**config.mk**
```make
export PLATFORM = asap7
export DESIGN_NAME = pipe_ctrl_regs
export DESIGN_NICKNAME = d
export VERILOG_FILES = /design/src/rtl/pipe_ctrl_regs.sv
export SDC_FILE = /design/constraint.sdc
export NUM_CORES = 1
export LEC_CHECK = 0
export BUFFER_PORTS_ARGS = -buffer_cell BUFx2_ASAP7_75t_R
export CORE_ASPECT_RATIO = 0.6
export CORE_MARGIN = 1
export CORE_UTILIZATION = 54
export CORNER = WC
export CTS_BUF_LIST = BUFx8_ASAP7_75t_R
export CTS_CLUSTER_DIAMETER = 50
export DETAILED_ROUTE_END_ITERATION = 8
export GPL_ROUTABILITY_DRIVEN = 1
export PLACE_DENSITY_LB_ADDON = 0.1
export SLEW_MARGIN = 20
export SYNTH_ARGS = -nofsm -noshare
export SYNTH_HDL_FRONTEND = slang
export SYNTH_SLANG_ARGS = --single-unit
```
**constraint.sdc**
```tcl
# times in ps, capacitances in fF
create_clock -name clk -period 630 [get_ports clk]
set_clock_uncertainty 5 [all_clocks]
set_input_delay 126 -clock clk [delete_from_list [all_inputs] [get_ports clk]]
set_output_delay 126 -clock clk [all_outputs]
set_load 1 [all_outputs]
```
**src/rtl/pipe_ctrl_regs.sv**
```systemverilog
// pipe_ctrl_regs
//   Control-side pipeline register bank of the 5-stage MIPS core. Holds the
//   ID/EX, EX/MEM and MEM/WB control words and register fields, resolves the
//   write-back destination in EX and counts retired instructions and inserted
//   bubbles.
//
// Ports
//   clk, rst            rising-edge clock, synchronous active-high reset
//   idValid, id*        decoded control word and register fields from ID
//   IDExFlush           bubble request from the hazard unit
//   IDEx*               ID/EX stage control and register fields
//   ExMem*              EX/MEM stage control and resolved destination
//   MemWB*              MEM/WB stage control and resolved destination
//   retireCount         valid instructions leaving MEM/WB (saturating)
//   bubbleCount         bubbles inserted by IDExFlush (saturating)
//
// Every stage advances every cycle; there are no stage enables. All outputs
// come straight from flops, so there is no input-to-output combinational path.
module pipe_ctrl_regs #(
    parameter int COUNT_W     = 16,
    parameter bit SUPPRESS_R0 = 1'b1
) (
    input  logic               clk,
    input  logic               rst,
    input  logic               idValid,
    input  logic               IDExFlush,
    input  logic               idALUSrc,
    input  logic [1:0]         idRegDst,
    input  logic               idMemRead,
    input  logic               idMemWrite,
    input  logic [1:0]         idRegData,
    input  logic               idRegWrite,
    input  logic [2:0]         idALUOpc,
    input  logic [4:0]         idRs,
    input  logic [4:0]         idRt,
    input  logic [4:0]         idRd,
    output logic               IDExValid,
    output logic               IDExALUSrc,
    output logic               IDExMemRead,
    output logic               IDExMemWrite,
    output logic               IDExRegWrite,
    output logic [1:0]         IDExRegDst,
    output logic [1:0]         IDExRegData,
    output logic [2:0]         IDExALUOpc,
    output logic [4:0]         IDExRs,
    output logic [4:0]         IDExRt,
    output logic [4:0]         IDExRd,
    output logic               ExMemValid,
    output logic               ExMemMemRead,
    output logic               ExMemMemWrite,
    output logic               ExMemRegWrite,
    output logic [1:0]         ExMemRegData,
    output logic [4:0]         ExMemRd,
    output logic               MemWBValid,
    output logic               MemWBRegWrite,
    output logic [1:0]         MemWBRegData,
    output logic [4:0]         MemWBRd,
    output logic [COUNT_W-1:0] retireCount,
    output logic [COUNT_W-1:0] bubbleCount
);

    localparam logic [COUNT_W-1:0] CNT_MAX = {COUNT_W{1'b1}};

    // ID/EX
    logic       idex_valid_q, idex_valid_d;
    logic       idex_alu_src_q, idex_alu_src_d;
    logic       idex_mem_read_q, idex_mem_read_d;
    logic       idex_mem_write_q, idex_mem_write_d;
    logic       idex_reg_write_q, idex_reg_write_d;
    logic [1:0] idex_reg_dst_q, idex_reg_dst_d;
    logic [1:0] idex_reg_data_q, idex_reg_data_d;
    logic [2:0] idex_alu_opc_q, idex_alu_opc_d;
    logic [4:0] idex_rs_q, idex_rs_d;
    logic [4:0] idex_rt_q, idex_rt_d;
    logic [4:0] idex_rd_q, idex_rd_d;
    // EX/MEM
    logic       exmem_valid_q, exmem_valid_d;
    logic       exmem_mem_read_q, exmem_mem_read_d;
    logic       exmem_mem_write_q, exmem_mem_write_d;
    logic       exmem_reg_write_q, exmem_reg_write_d;
    logic [1:0] exmem_reg_data_q, exmem_reg_data_d;
    logic [4:0] exmem_rd_q, exmem_rd_d;
    // MEM/WB
    logic       memwb_valid_q, memwb_valid_d;
    logic       memwb_reg_write_q, memwb_reg_write_d;
    logic [1:0] memwb_reg_data_q, memwb_reg_data_d;
    logic [4:0] memwb_rd_q, memwb_rd_d;
    // statistics
    logic [COUNT_W-1:0] retire_cnt_q, retire_cnt_d;
    logic [COUNT_W-1:0] bubble_cnt_q, bubble_cnt_d;

    logic [4:0] resolved_rd;

    always_comb begin
        // A flush turns the ID/EX slot into an all-zero bubble, so the hazard
        // and forwarding logic never see stale MemRead/RegWrite from it.
        if (IDExFlush) begin
            idex_valid_d     = 1'b0;
            idex_alu_src_d   = 1'b0;
            idex_mem_read_d  = 1'b0;
            idex_mem_write_d = 1'b0;
            idex_reg_write_d = 1'b0;
            idex_reg_dst_d   = 2'b00;
            idex_reg_data_d  = 2'b00;
            idex_alu_opc_d   = 3'b000;
            idex_rs_d        = 5'd0;
            idex_rt_d        = 5'd0;
            idex_rd_d        = 5'd0;
        end else begin
            idex_valid_d     = idValid;
            idex_alu_src_d   = idALUSrc;
            idex_mem_read_d  = idMemRead;
            idex_mem_write_d = idMemWrite;
            idex_reg_write_d = idRegWrite;
            idex_reg_dst_d   = idRegDst;
            idex_reg_data_d  = idRegData;
            idex_alu_opc_d   = idALUOpc;
            idex_rs_d        = idRs;
            idex_rt_d        = idRt;
            idex_rd_d        = idRd;
        end

        // Destination: rt for I-type, rd for R-type, r31 for jal.
        case (idex_reg_dst_q)
            2'b01:   resolved_rd = idex_rd_q;
            2'b10:   resolved_rd = 5'd31;
            default: resolved_rd = idex_rt_q;
        endcase

        exmem_valid_d     = idex_valid_q;
        exmem_mem_read_d  = idex_mem_read_q;
        exmem_mem_write_d = idex_mem_write_q;
        exmem_reg_data_d  = idex_reg_data_q;
        exmem_rd_d        = resolved_rd;
        // Writes to r0 are dropped here so forwarding never matches on r0.
        if (SUPPRESS_R0 && (resolved_rd == 5'd0)) begin
            exmem_reg_write_d = 1'b0;
        end else begin
            exmem_reg_write_d = idex_reg_write_q;
        end

        memwb_valid_d     = exmem_valid_q;
        memwb_reg_write_d = exmem_reg_write_q;
        memwb_reg_data_d  = exmem_reg_data_q;
        memwb_rd_d        = exmem_rd_q;

        retire_cnt_d = retire_cnt_q;
        if (memwb_valid_q && (retire_cnt_q != CNT_MAX)) begin
            retire_cnt_d = retire_cnt_q + 1'b1;
        end
        bubble_cnt_d = bubble_cnt_q;
        if (IDExFlush && (bubble_cnt_q != CNT_MAX)) begin
            bubble_cnt_d = bubble_cnt_q + 1'b1;
        end
    end

    always_ff @(posedge clk) begin
        if (rst) begin
            idex_valid_q      <= 1'b0;
            idex_alu_src_q    <= 1'b0;
            idex_mem_read_q   <= 1'b0;
            idex_mem_write_q  <= 1'b0;
            idex_reg_write_q  <= 1'b0;
            idex_reg_dst_q    <= 2'b00;
            idex_reg_data_q   <= 2'b00;
            idex_alu_opc_q    <= 3'b000;
            idex_rs_q         <= 5'd0;
            idex_rt_q         <= 5'd0;
            idex_rd_q         <= 5'd0;
            exmem_valid_q     <= 1'b0;
            exmem_mem_read_q  <= 1'b0;
            exmem_mem_write_q <= 1'b0;
            exmem_reg_write_q <= 1'b0;
            exmem_reg_data_q  <= 2'b00;
            exmem_rd_q        <= 5'd0;
            memwb_valid_q     <= 1'b0;
            memwb_reg_write_q <= 1'b0;
            memwb_reg_data_q  <= 2'b00;
            memwb_rd_q        <= 5'd0;
            retire_cnt_q      <= '0;
            bubble_cnt_q      <= '0;
        end else begin
            idex_valid_q      <= idex_valid_d;
            idex_alu_src_q    <= idex_alu_src_d;
            idex_mem_read_q   <= idex_mem_read_d;
            idex_mem_write_q  <= idex_mem_write_d;
            idex_reg_write_q  <= idex_reg_write_d;
            idex_reg_dst_q    <= idex_reg_dst_d;
            idex_reg_data_q   <= idex_reg_data_d;
            idex_alu_opc_q    <= idex_alu_opc_d;
            idex_rs_q         <= idex_rs_d;
            idex_rt_q         <= idex_rt_d;
            idex_rd_q         <= idex_rd_d;
            exmem_valid_q     <= exmem_valid_d;
            exmem_mem_read_q  <= exmem_mem_read_d;
            exmem_mem_write_q <= exmem_mem_write_d;
            exmem_reg_write_q <= exmem_reg_write_d;
            exmem_reg_data_q  <= exmem_reg_data_d;
            exmem_rd_q        <= exmem_rd_d;
            memwb_valid_q     <= memwb_valid_d;
            memwb_reg_write_q <= memwb_reg_write_d;
            memwb_reg_data_q  <= memwb_reg_data_d;
            memwb_rd_q        <= memwb_rd_d;
            retire_cnt_q      <= retire_cnt_d;
            bubble_cnt_q      <= bubble_cnt_d;
        end
    end

    assign IDExValid     = idex_valid_q;
    assign IDExALUSrc    = idex_alu_src_q;
    assign IDExMemRead   = idex_mem_read_q;
    assign IDExMemWrite  = idex_mem_write_q;
    assign IDExRegWrite  = idex_reg_write_q;
    assign IDExRegDst    = idex_reg_dst_q;
    assign IDExRegData   = idex_reg_data_q;
    assign IDExALUOpc    = idex_alu_opc_q;
    assign IDExRs        = idex_rs_q;
    assign IDExRt        = idex_rt_q;
    assign IDExRd        = idex_rd_q;
    assign ExMemValid    = exmem_valid_q;
    assign ExMemMemRead  = exmem_mem_read_q;
    assign ExMemMemWrite = exmem_mem_write_q;
    assign ExMemRegWrite = exmem_reg_write_q;
    assign ExMemRegData  = exmem_reg_data_q;
    assign ExMemRd       = exmem_rd_q;
    assign MemWBValid    = memwb_valid_q;
    assign MemWBRegWrite = memwb_reg_write_q;
    assign MemWBRegData  = memwb_reg_data_q;
    assign MemWBRd       = memwb_rd_q;
    assign retireCount   = retire_cnt_q;
    assign bubbleCount   = bubble_cnt_q;

endmodule
```
### After elaboration in Yosys (flattened, before gate mapping)

Index checks and enable logic that the tools add are counted.

| storage, ports and cells | value |
|---|---|
| bits in registers | 79 |
| bits of input ports | 30 |
| output and inout bits | 79 |
| logic and storage cells | 35 |

| operators by class | value |
|---|---|
| add/subtract/negate cells | 2 |
| eq/ne operators | 4 |
| multiplexer cells | 1 |
| reductions and logical operators | 5 |

Operators with widths:

| cell | count |
|---|---|
| 16-bit by 1-bit adder with 16-bit output, second input constant | 2 |
| 16-bit != test, second input constant | 2 |
| 5-bit case mux with 2 select lines | 1 |
| 5-bit logical NOT | 1 |
| 2-bit OR reduction | 2 |
| 2-bit by 1-bit equality test with 1-bit output, second input constant | 1 |
| 2-bit equality test, second input constant | 1 |
| 1-bit logical AND | 2 |

### Depth between registers and ports, before layout

Gate-level depths: netlist (run 1).

| logic depth | value |
|---|---|
| depth in word-level cells | 4 |
| mapped depth | 6 |
| gate-level depth less buffers | 5 |

### Least setup slack after synthesis (run 1)

OpenSTA, ideal clock, no wires.

| timing path | value |
|---|---|
| path kind | register to register |
| from | register bubble_cnt_q[0] (netlist: bubbleCount[0]) |
| to | register bubble_cnt_q[11] (netlist: bubbleCount[11]) |
| setup time | 26.9 ps |
| data arrival time | 440.7 ps |
| data required time | 598.1 ps |
| slack | 157.4 ps |
| cell stages (with the launch flop) | 7 |
| buffers on the path | 1 |
| clock period less this slack | 472.6 ps |
| cells stage by stage | DFFHQNx1 -> OR4x1 -> OR5x1 -> OR4x1 -> OAI21x1 -> OA211x2 -> BUFx6f |

| between the ends | value |
|---|---|
| longest elaborated chain between the ends | 2 |
| elaborated cells between the ends (all ways) | 3 |
| those cells by class | 1 x add/sub; 1 x eq/ne; 1 x reduce/logical |

RTL lines:

| what | line | text |
|---|---|---|
| start, declared | 90 | `logic [COUNT_W-1:0] bubble_cnt_q, bubble_cnt_d;` |
| start signal, assigned | 205 | `bubble_cnt_q <= bubble_cnt_d;` |
| parallel branches: the longest is 2 deep, another holds 16-bit by 1-bit adder with 16-bit output | n/a |  |

Parallel ways; which one is timed is not known.
A chain may end at the register's enable or synchronous reset.

### Worst setup path after layout (run 1)

Ends and elaborated chain as after synthesis.

==> out/results.txt, run 1 <==
Die ar.: 127 um2
Overflow after GRT: 0
Final WL: 795 um
Final Critical Period: 466 ps
Arrival @ worst endpoint: 517 ps
Clock latency on the worst-skew pair: 75 ps
First-pass GRT wire length: 1.31 mm
Post-synth top cells: 85 x INVx1, 79 x DFFHQNx1, 36 x AND2x2
# resized after CTS: 0
Area of the multi-input gates: 17.6 um2
Top cells by area, synth: DFFHQNx1 50%, INVx1 8.1%, AND2x2 6.9%
Crit Path Class: reg -> reg
CP Launch Type: register
Library cells used by synthesis: 23
Clock buffer depth: 2
Hold_sp: IDExRegData[1]
Reg area: 23.0 um2
Post-Synthesis Cells: 359
Top Ports: 109
Maximum vdd drop: 1430 uV
Clk root buf: BUFx8
Number of setup buffers added after CTS: 0
FFs w/ async S/R, synth: 0
RSZ-0062 raised after global routing: no
Clk slew on worst S/H paths: 24 ps
FF-to-FF Start: bubbleCount[0]
CTS tree: built
Largest net degree at the start of global routing: 16
Via/cell ratio: 5.92
Die X: 13.9 um
Initial Util: 0.551
Core Region: 83.0 um2
Final slew viol count: 0
Layout cell share with drive strength beyond 1: 0.412
Die Y: 9.13 um
Fmax: 2150 MHz
Drt drc: 0
Syn Area/Cell: 0.127 um2
DRT iter0 DRCs: 84
CP startpoint: bubbleCount[0]
CP Max Fanout: 6
Hold WC Path Type: reg -> reg
Fillers: 460
Layout area overhead: 23.2%
CTS Hold Bufs: 0
Total number of vias: 3084
Cell taking the most area after synthesis: DFFHQNx1
GRT Util Overall: 0.0803
Htree depth: 3
MaxCap Viol Count: 0
Placer Congestion: 0.537
Mapped Area: 45.7 um2
WHS: 71.6 ps
Vias in the first global route: 2906
Nets: 494
Ant diodes: 0
Final Hold Fails: 0
Routed wire per std cell: 1.53 um
Post-synth top area share: 0.504
Row count: 26
Kind of end point of the critical path: register
Fin crit share: 0.740
Register area share after synthesis: 0.504
Port bufs: 108
Detailed Routing Iterations Pass 1: 3
Max transition margin: 0.558
Dpl hpwl: 623 um
Worst EP required: 681 ps
Power density cells: 3990 nW/um2
TritonCTS Sinks: 79
Most used DFF post-synth: DFFHQNx1
Final setup viols: 0
Run status: complete, no violations
Count leader, synth: INVx1
Actual slew at the worst max-slew pin: 141 ps
TritonCTS buffer count: 9
Register bit total from synthesis: 79
Static leakage: 0.778 uW
Ys Warns: 1
Net Count, Synth: 389
ANT nets after route: 0
Final setup TNS: 0 ps
through the flow:
stage                     power [uW]  cells  area [um2]  utilization  worst slack, ps
after CTS                        226    521        56.4        0.679              164
after floorplan                  136    359        45.7            -              157
after detailed placement         143    505        54.2        0.652              163
after global routing             231    521        56.4        0.679              152
after global placement           143    503        53.9        0.649              169
final                            225    521        56.4        0.679              164
cell type report:
class | instances | area share
well taps | 52 | 0.0269
clock inverters | 6 | 0.00776
flip-flops and latches | 79 | 0.409
inverters | 85 | 0.0660
clock buffers | 10 | 0.0310
repair buffers | 112 | 0.147
multi-input cells | 177 | 0.312
per-layer routing:
metal  global-route usage  routed length, um  vias up
M1                      -                  -     1305
M2                  0.178                331     1507
M7                      0                  0        -
M5                 0.0360                 48        0
M6                      0                  0        0
M3                  0.134                320      200
M4                 0.0517                 95       72
final timing paths:
check	depth (start not counted)	endpoint	slack [ps]
max	5	bubbleCount[11]	164
min	1	ExMemRegData[1]	72
max reg2reg	5	bubbleCount[11]	164
min reg2reg	1	ExMemRegData[1]	72
logic make-up (layout without fill, tap and decap cells):
| kind of cell | Yosys count | count (layout) | share of synthesized area |
|---|---|---|---|
| simple gates | 128 | 128 | 0.258 |
| buf+inv | 103 | 213 | 0.112 |
| flops | 79 | 79 | 0.504 |
| compound gates | 41 | 41 | 0.0982 |
| xor+xnor | 8 | 8 | 0.0287 |
registers in the layout (all words and copies together), names as in the netlist, 2 cells and up:
signal and cells:
ExMemRd 5, MemWBRd 5, bubbleCount 16, IDExRegDst 2, IDExRt 5, retireCount 16
IDExRs 5, MemWBRegData 2, IDExALUOpc 3, IDExRegData 2, IDExRd 5, ExMemRegData 2
worst max-delay path, cell delays in order (launching register included):
cell	delay, ps
DFFHQNx1	110
OR4x1	86
OR5x1	99
OR4x1	82
OAI21x1	22
OA211x2	41
cells in the final DEF (no fill, tap or decap):
master    synthesis  final
XNOR2x1           2      2
AOI21x1           3      3
BUFx8             0     10
BUFx6f            1      2
NOR3x1            4      4
OR5x1             2      2
INVx1            85     86
NOR2x1           26     26
AOI221x1          1      1
INVx4             0      1
OR4x1            14     14
DFFHQNx1         79     79
AND3x1           13     13
AO32x1            1      1
OA211x2          10     10
OAI21x1           9      9
OR3x1            13     13
INVx3             0      2
AO21x1            9      9
INVx2             0      1
OA21x2            8      8
AND5x1            1      1
BUFx2            17    110
AND2x2           36     36
INVx5             0      1
XNOR2x2           6      6
NAND2x1          13     13
OR2x2             6      6
where the power goes:
group,leakage (uW),internal [uW],switching [uW]
registers,0.206,120,2.07
logic,0.533,8.91,7.19
clock network,0.0394,45.1,40.8
total,0.778,174,50.1
No activity file was read; power rests on OpenSTA's default activity.
==> run 2: changes to the inputs <==
--- a/config.mk
+++ b/config.mk
@@ -5,10 +5,11 @@
 export SDC_FILE = /design/constraint.sdc
 export NUM_CORES = 1
 export LEC_CHECK = 0
+export ABC_AREA = 1
 export BUFFER_PORTS_ARGS = -buffer_cell BUFx2_ASAP7_75t_R
 export CORE_ASPECT_RATIO = 0.6
 export CORE_MARGIN = 1
-export CORE_UTILIZATION = 54
+export CORE_UTILIZATION = 50
 export CORNER = WC
 export CTS_BUF_LIST = BUFx8_ASAP7_75t_R
 export CTS_CLUSTER_DIAMETER = 50
==> constraint.sdc (replaced) <==
# times in ps, capacitances in fF
create_clock -name clk -period 410 [get_ports clk]
set_clock_uncertainty 5 [all_clocks]
set_input_delay 82 -clock clk [delete_from_list [all_inputs] [get_ports clk]]
set_output_delay 82 -clock clk [all_outputs]
set_load 1 [all_outputs]
==> run 2 against run 1 <==
  * Flip-flop and latch count is the same
  * Clock power grew 68%
  * Combinational power is 99% higher
  * Non-clock buffer count is 12 higher
  * First-iteration DRC count is 33% lower
  * Critical endpoint is now retireCount[10]
  * Power increased by 62%
  * Sequential share of layout area down 4.6 points
  * Die area rose by 17%
  * Hold slack got worse by 48 ps
==> out/results.txt, run 2 <==
Ys Warns: 1
Via/cell ratio: 6.00
Vias in the first global route: 3378
Worst EP required: 457 ps
Final instance area: 63.5 um2
Routed wire per std cell: 1.59 um
Cell taking the most area after synthesis: DFFHQNx1
Number of setup buffers added after CTS: 0
Post-synth top area share: 0.451
Hold WC Path Type: in -> reg
Register area share after synthesis: 0.451
Final WL: 934 um
Area of placed instances: 60.9 um2
Htree depth: 3
Crit Path Class: reg -> reg
Placer Congestion: 0.533
Post-synth top cells: 87 x INVx1, 79 x DFFHQNx1, 49 x NOR2x1
Arrival @ worst endpoint: 436 ps
WL M2: 386 um
Row count: 28
Max transition margin: 0.417
GRT Util Overall: 0.0797
Count leader, synth: INVx1
Cell-internal power: 274 uW
CP Max Fanout: 11
ANT nets after route: 0
CP Launch Type: register
Ant diodes: 0
Mapped Area: 51.0 um2
Actual slew at the worst max-slew pin: 187 ps
M3 wire length: 406 um
Port bufs: 108
Total power: 365 uW
FF-to-FF End: retireCount[10]
Layout area overhead: 24.4%
Power density cells: 5760 nW/um2
Final setup viols: 0
Drt drc: 0
Core Region: 98.4 um2
Switching share of power: 0.248
Post-Synthesis Cells: 404
Net Count, Synth: 434
Final setup TNS: 0 ps
Clock Power Share: 0.393
Detailed Routing Iterations Pass 1: 3
CTS tree: built
Static leakage: 0.809 uW
Top cells by area, synth: DFFHQNx1 45%, NOR2x1 8.4%, INVx1 7.5%
CTS Hold Bufs: 0
DRT iter0 DRCs: 56
Dpl hpwl: 752 um
Final slew viol count: 0
Maximum vdd drop: 2530 uV
Most used DFF post-synth: DFFHQNx1
Total number of vias: 3522
M4 wire len: 93 um
Final Critical Period: 389 ps
Largest net degree at the start of global routing: 38
Most common cell after layout, fill and taps aside: BUFx2
TritonCTS buffer count: 9
Fin crit share: 0.949
Run status: complete, no violations
Layout cell share with drive strength beyond 1: 0.345
Register bit total from synthesis: 79
Die Y: 9.83 um
Reg2reg path depth: 6
Clock buffer depth: 2
Most frequent cells in the layout: 120 x BUFx2, 86 x INVx1, 79 x DFFHQNx1
Clk root buf: BUFx8
Kind of end point of the critical path: register
TritonCTS Sinks: 79
First-pass GRT wire length: 1.52 mm
FFs w/ async S/R, synth: 0
FF-to-FF Start: retireCount[1]
Clk slew on worst S/H paths: 27 ps
Overflow after GRT: 0
Initial Util: 0.519
R2R Setup Slk: 21 ps
CP startpoint: retireCount[1]
Crit path capture: retireCount[10]
Reg power frac: 0.516
Final Util: 0.645
# resized after CTS: 0
Fmax: 2570 MHz
Clock latency on the worst-skew pair: 76 ps
Die ar.: 148 um2
RSZ-0062 raised after global routing: no
Comb pwr share: 0.090
Top Ports: 109
Final Hold Fails: 0
Die X: 15.0 um
MaxCap Viol Count: 0
Library cells used by synthesis: 27
Switching component of the power: 90.8 uW
Syn Area/Cell: 0.126 um2
Nets: 556
-- run 2: how the worst min path moves through the flow --
stage | from | end | depth (start not counted) | slack [ps]
2_1_floorplan | IDExMemRead | ExMemMemRead | 1 | 73
3_3_place_gp | IDExMemRead | ExMemMemRead | 1 | 74
3_5_place_dp | IDExMemRead | ExMemMemRead | 1 | 75
5_1_grt | idRs[2] | IDExRs[2] | 2 | 20
6_report | idRs[3] | IDExRs[3] | 2 | 24
4_1_cts | idRs[3] | IDExRs[3] | 2 | 23
-- run 2: routing by layer --
metal | share of wire | GRT usage | vias to the layer above
M1 | - | - | 1484
M2 | 0.41 | 0.182 | 1784
M3 | 0.43 | 0.140 | 185
M4 | 0.10 | 0.0415 | 69
M5 | 0.051 | 0.0302 | 0
M6 | 0 | 0 | 0
M7 | 0 | 0 | -
-- run 2: power groups by stage --
stage	combinational [uW]	sequential, uW	clock, uW
5_1_grt	35.1	189	152
4_1_cts	33.5	189	146
6_report	33.1	189	144
3_5_place_dp	33.4	195	0
3_3_place_gp	33.3	195	0
2_1_floorplan	21.0	195	0
-- run 2: layout make-up --
cell class,instances,area (um2)
flip-flops and latches,79,23.0
multi-input cells,221,22.9
clock buffers,10,1.75
clock inverters,6,0.860
fillers,545,34.9
well taps,56,1.63
repair buffers,124,9.24
inverters,91,4.05
-- run 2: kinds of logic after synthesis --
| group | synth area share |
|---|---|
| AOI/OAI and AO/OA | 0.157 |
| xor gates and xnor gates | 0.0126 |
| buffers and inverters | 0.100 |
| DFF | 0.451 |
| and+or+nand+nor | 0.279 |
-- run 2: metrics by stage --
| step | setup slack (ps) | cells | hold WS, ps |
|---|---|---|---|
| floorplan | 13.1 | 404 | 73.3 |
| global placement | 28.3 | 571 | 74.2 |
| detailed placement | 23.3 | 571 | 74.8 |
| CTS | 22.1 | 587 | 22.9 |
| global route | 8.07 | 587 | 19.8 |
| finish | 20.9 | 587 | 24.0 |
-- run 2: worst max-delay path, cell delays in order (launching register included) --
cell      delay (ps)
DFFHQNx1         104
NOR2x2            32
NAND2x2           28
NOR2x2            34
AOI21x1           95
OAI21x1           42
AOI21x1           23
==> run 3: changes to the inputs <==
--- a/config.mk
+++ b/config.mk
@@ -16,6 +16,7 @@
 export DETAILED_ROUTE_END_ITERATION = 8
 export GPL_ROUTABILITY_DRIVEN = 1
 export PLACE_DENSITY_LB_ADDON = 0.1
+export RECOVER_POWER = 100
 export SLEW_MARGIN = 20
 export SYNTH_ARGS = -nofsm -noshare
 export SYNTH_HDL_FRONTEND = slang
==> run 3 against run 2 <==
  * Power about the same
  * Sequential power hardly changed
  * Register-to-register slack worse by 4 ps
  * Die area unchanged
  * Hold slack is essentially flat
  * First-iteration DRC count unchanged
  * Critical endpoint unchanged
==> out/results.txt, run 3 (same netlist as run 2, synthesis figures left out) <==
Port bufs: 108
Hold WC Path Type: in -> reg
Most common cell after layout, fill and taps aside: BUFx2
Clk root buf: BUFx8
Detailed Routing Iterations Pass 1: 3
Overflow after GRT: 0
Final instance area: 63.3 um2
Number of setup buffers added after CTS: 0
R2R Setup Slk: 17 ps
Clock latency on the worst-skew pair: 76 ps
Actual slew at the worst max-slew pin: 298 ps
Final setup viols: 0
Final setup TNS: 0 ps
GRT Util Overall: 0.0797
Power density cells: 5770 nW/um2
CP Max Fanout: 11
TritonCTS Sinks: 79
Final WL: 935 um
Area of placed instances: 60.9 um2
Arrival @ worst endpoint: 436 ps
Reg2reg path depth: 6
MaxCap Viol Count: 0
Total number of vias: 3522
M4 wire len: 91 um
Most frequent cells in the layout: 121 x BUFx2, 89 x INVx1, 79 x DFFHQNx1
Placer Congestion: 0.533
Die ar.: 148 um2
Maximum vdd drop: 2540 uV
Largest net degree at the start of global routing: 38
Final Critical Period: 393 ps
Fin crit share: 0.958
Static leakage: 0.806 uW
Vias in the first global route: 3378
CP startpoint: retireCount[1]
Clock buffer depth: 2
Fmax: 2540 MHz
Initial Util: 0.519
Routed wire per std cell: 1.59 um
Fillers: 549
First-pass GRT wire length: 1.52 mm
Core Region: 98.4 um2
CTS Hold Bufs: 0
Row count: 28
M3 wire length: 405 um
Via/cell ratio: 6.00
Max transition margin: 0.0680
Dpl hpwl: 752 um
Area of the multi-input gates: 22.8 um2
RSZ-0062 raised after global routing: no
Worst EP required: 453 ps
FF-to-FF Start: retireCount[1]
DRT iter0 DRCs: 56
Top Ports: 109
Crit path capture: retireCount[10]
FF-to-FF End: retireCount[10]
Clk slew on worst S/H paths: 27 ps
Drt drc: 0
CP Launch Type: register
Die Y: 9.83 um
Final Hold Fails: 0
ANT nets after route: 0
Final slew viol count: 0
Ant diodes: 0
Nets: 556
TritonCTS buffer count: 9
CTS tree: built
Layout area overhead: 24.1%
Layout cell share with drive strength beyond 1: 0.337
Hold path depth: 2
WL M2: 390 um
Reg area: 23.0 um2
Kind of end point of the critical path: register
Run status: complete, no violations
# resized after CTS: 0
Die X: 15.0 um
Htree depth: 3
Crit Path Class: reg -> reg
-- run 3: final cells by class --
class	count	share of cell area
multi-input cells	221	0.361
inverters	91	0.0633
clock inverters	6	0.0136
clock buffers	10	0.0276
flip-flops and latches	79	0.364
well taps	56	0.0258
repair buffers	124	0.145
-- run 3: per-layer routing --
metal / share of wire / vias up / track usage
M1: - / 1484 / -
M5: 0.051 / 0 / 0.0302
M7: 0 / - / 0
M4: 0.097 / 69 / 0.0415
M6: 0 / 0 / 0
M3: 0.43 / 181 / 0.140
M2: 0.42 / 1788 / 0.182
-- run 3: power breakdown --
| part | switching [uW] | total [uW] | internal [uW] |
|---|---|---|---|
| registers | 3.12 | 189 | 185 |
| logic | 16.7 | 33.1 | 15.8 |
| clock network | 71.0 | 144 | 72.9 |
| total | 90.8 | 366 | 274 |
-- run 3: how the worst min path moves through the flow --
| stage | slack [ps] | end | start |
|---|---|---|---|
| after floorplan | 73 | ExMemMemRead | IDExMemRead |
| after global placement | 74 | ExMemMemRead | IDExMemRead |
| after detailed placement | 75 | ExMemMemRead | IDExMemRead |
| after CTS | 23 | IDExRs[3] | idRs[3] |
| after global routing | 20 | IDExRs[2] | idRs[2] |
| final | 24 | IDExRs[3] | idRs[3] |
-- run 3: critical path: stages (launching register included) --
cell and delay [ps]:
DFFHQNx1 104, NOR2x2 32, NAND2x2 28, NOR2x2 35
AOI21x1 95, OAI21x1 42, AOI21x1 23
-- run 3: per-stage QoR --
step / hold slack, ps / setup slack, ps / instances / power (uW) / utilization
4_1_cts: 22.9 / 22.1 / 587 / 368 / 0.645
6_report: 24.0 / 17.0 / 587 / 366 / 0.644
5_1_grt: 19.8 / 4.30 / 587 / 376 / 0.644
2_1_floorplan: 73.3 / 13.1 / 404 / 216 / -
3_5_place_dp: 74.8 / 23.3 / 571 / 228 / 0.619
3_3_place_gp: 74.2 / 28.3 / 571 / 228 / 0.619
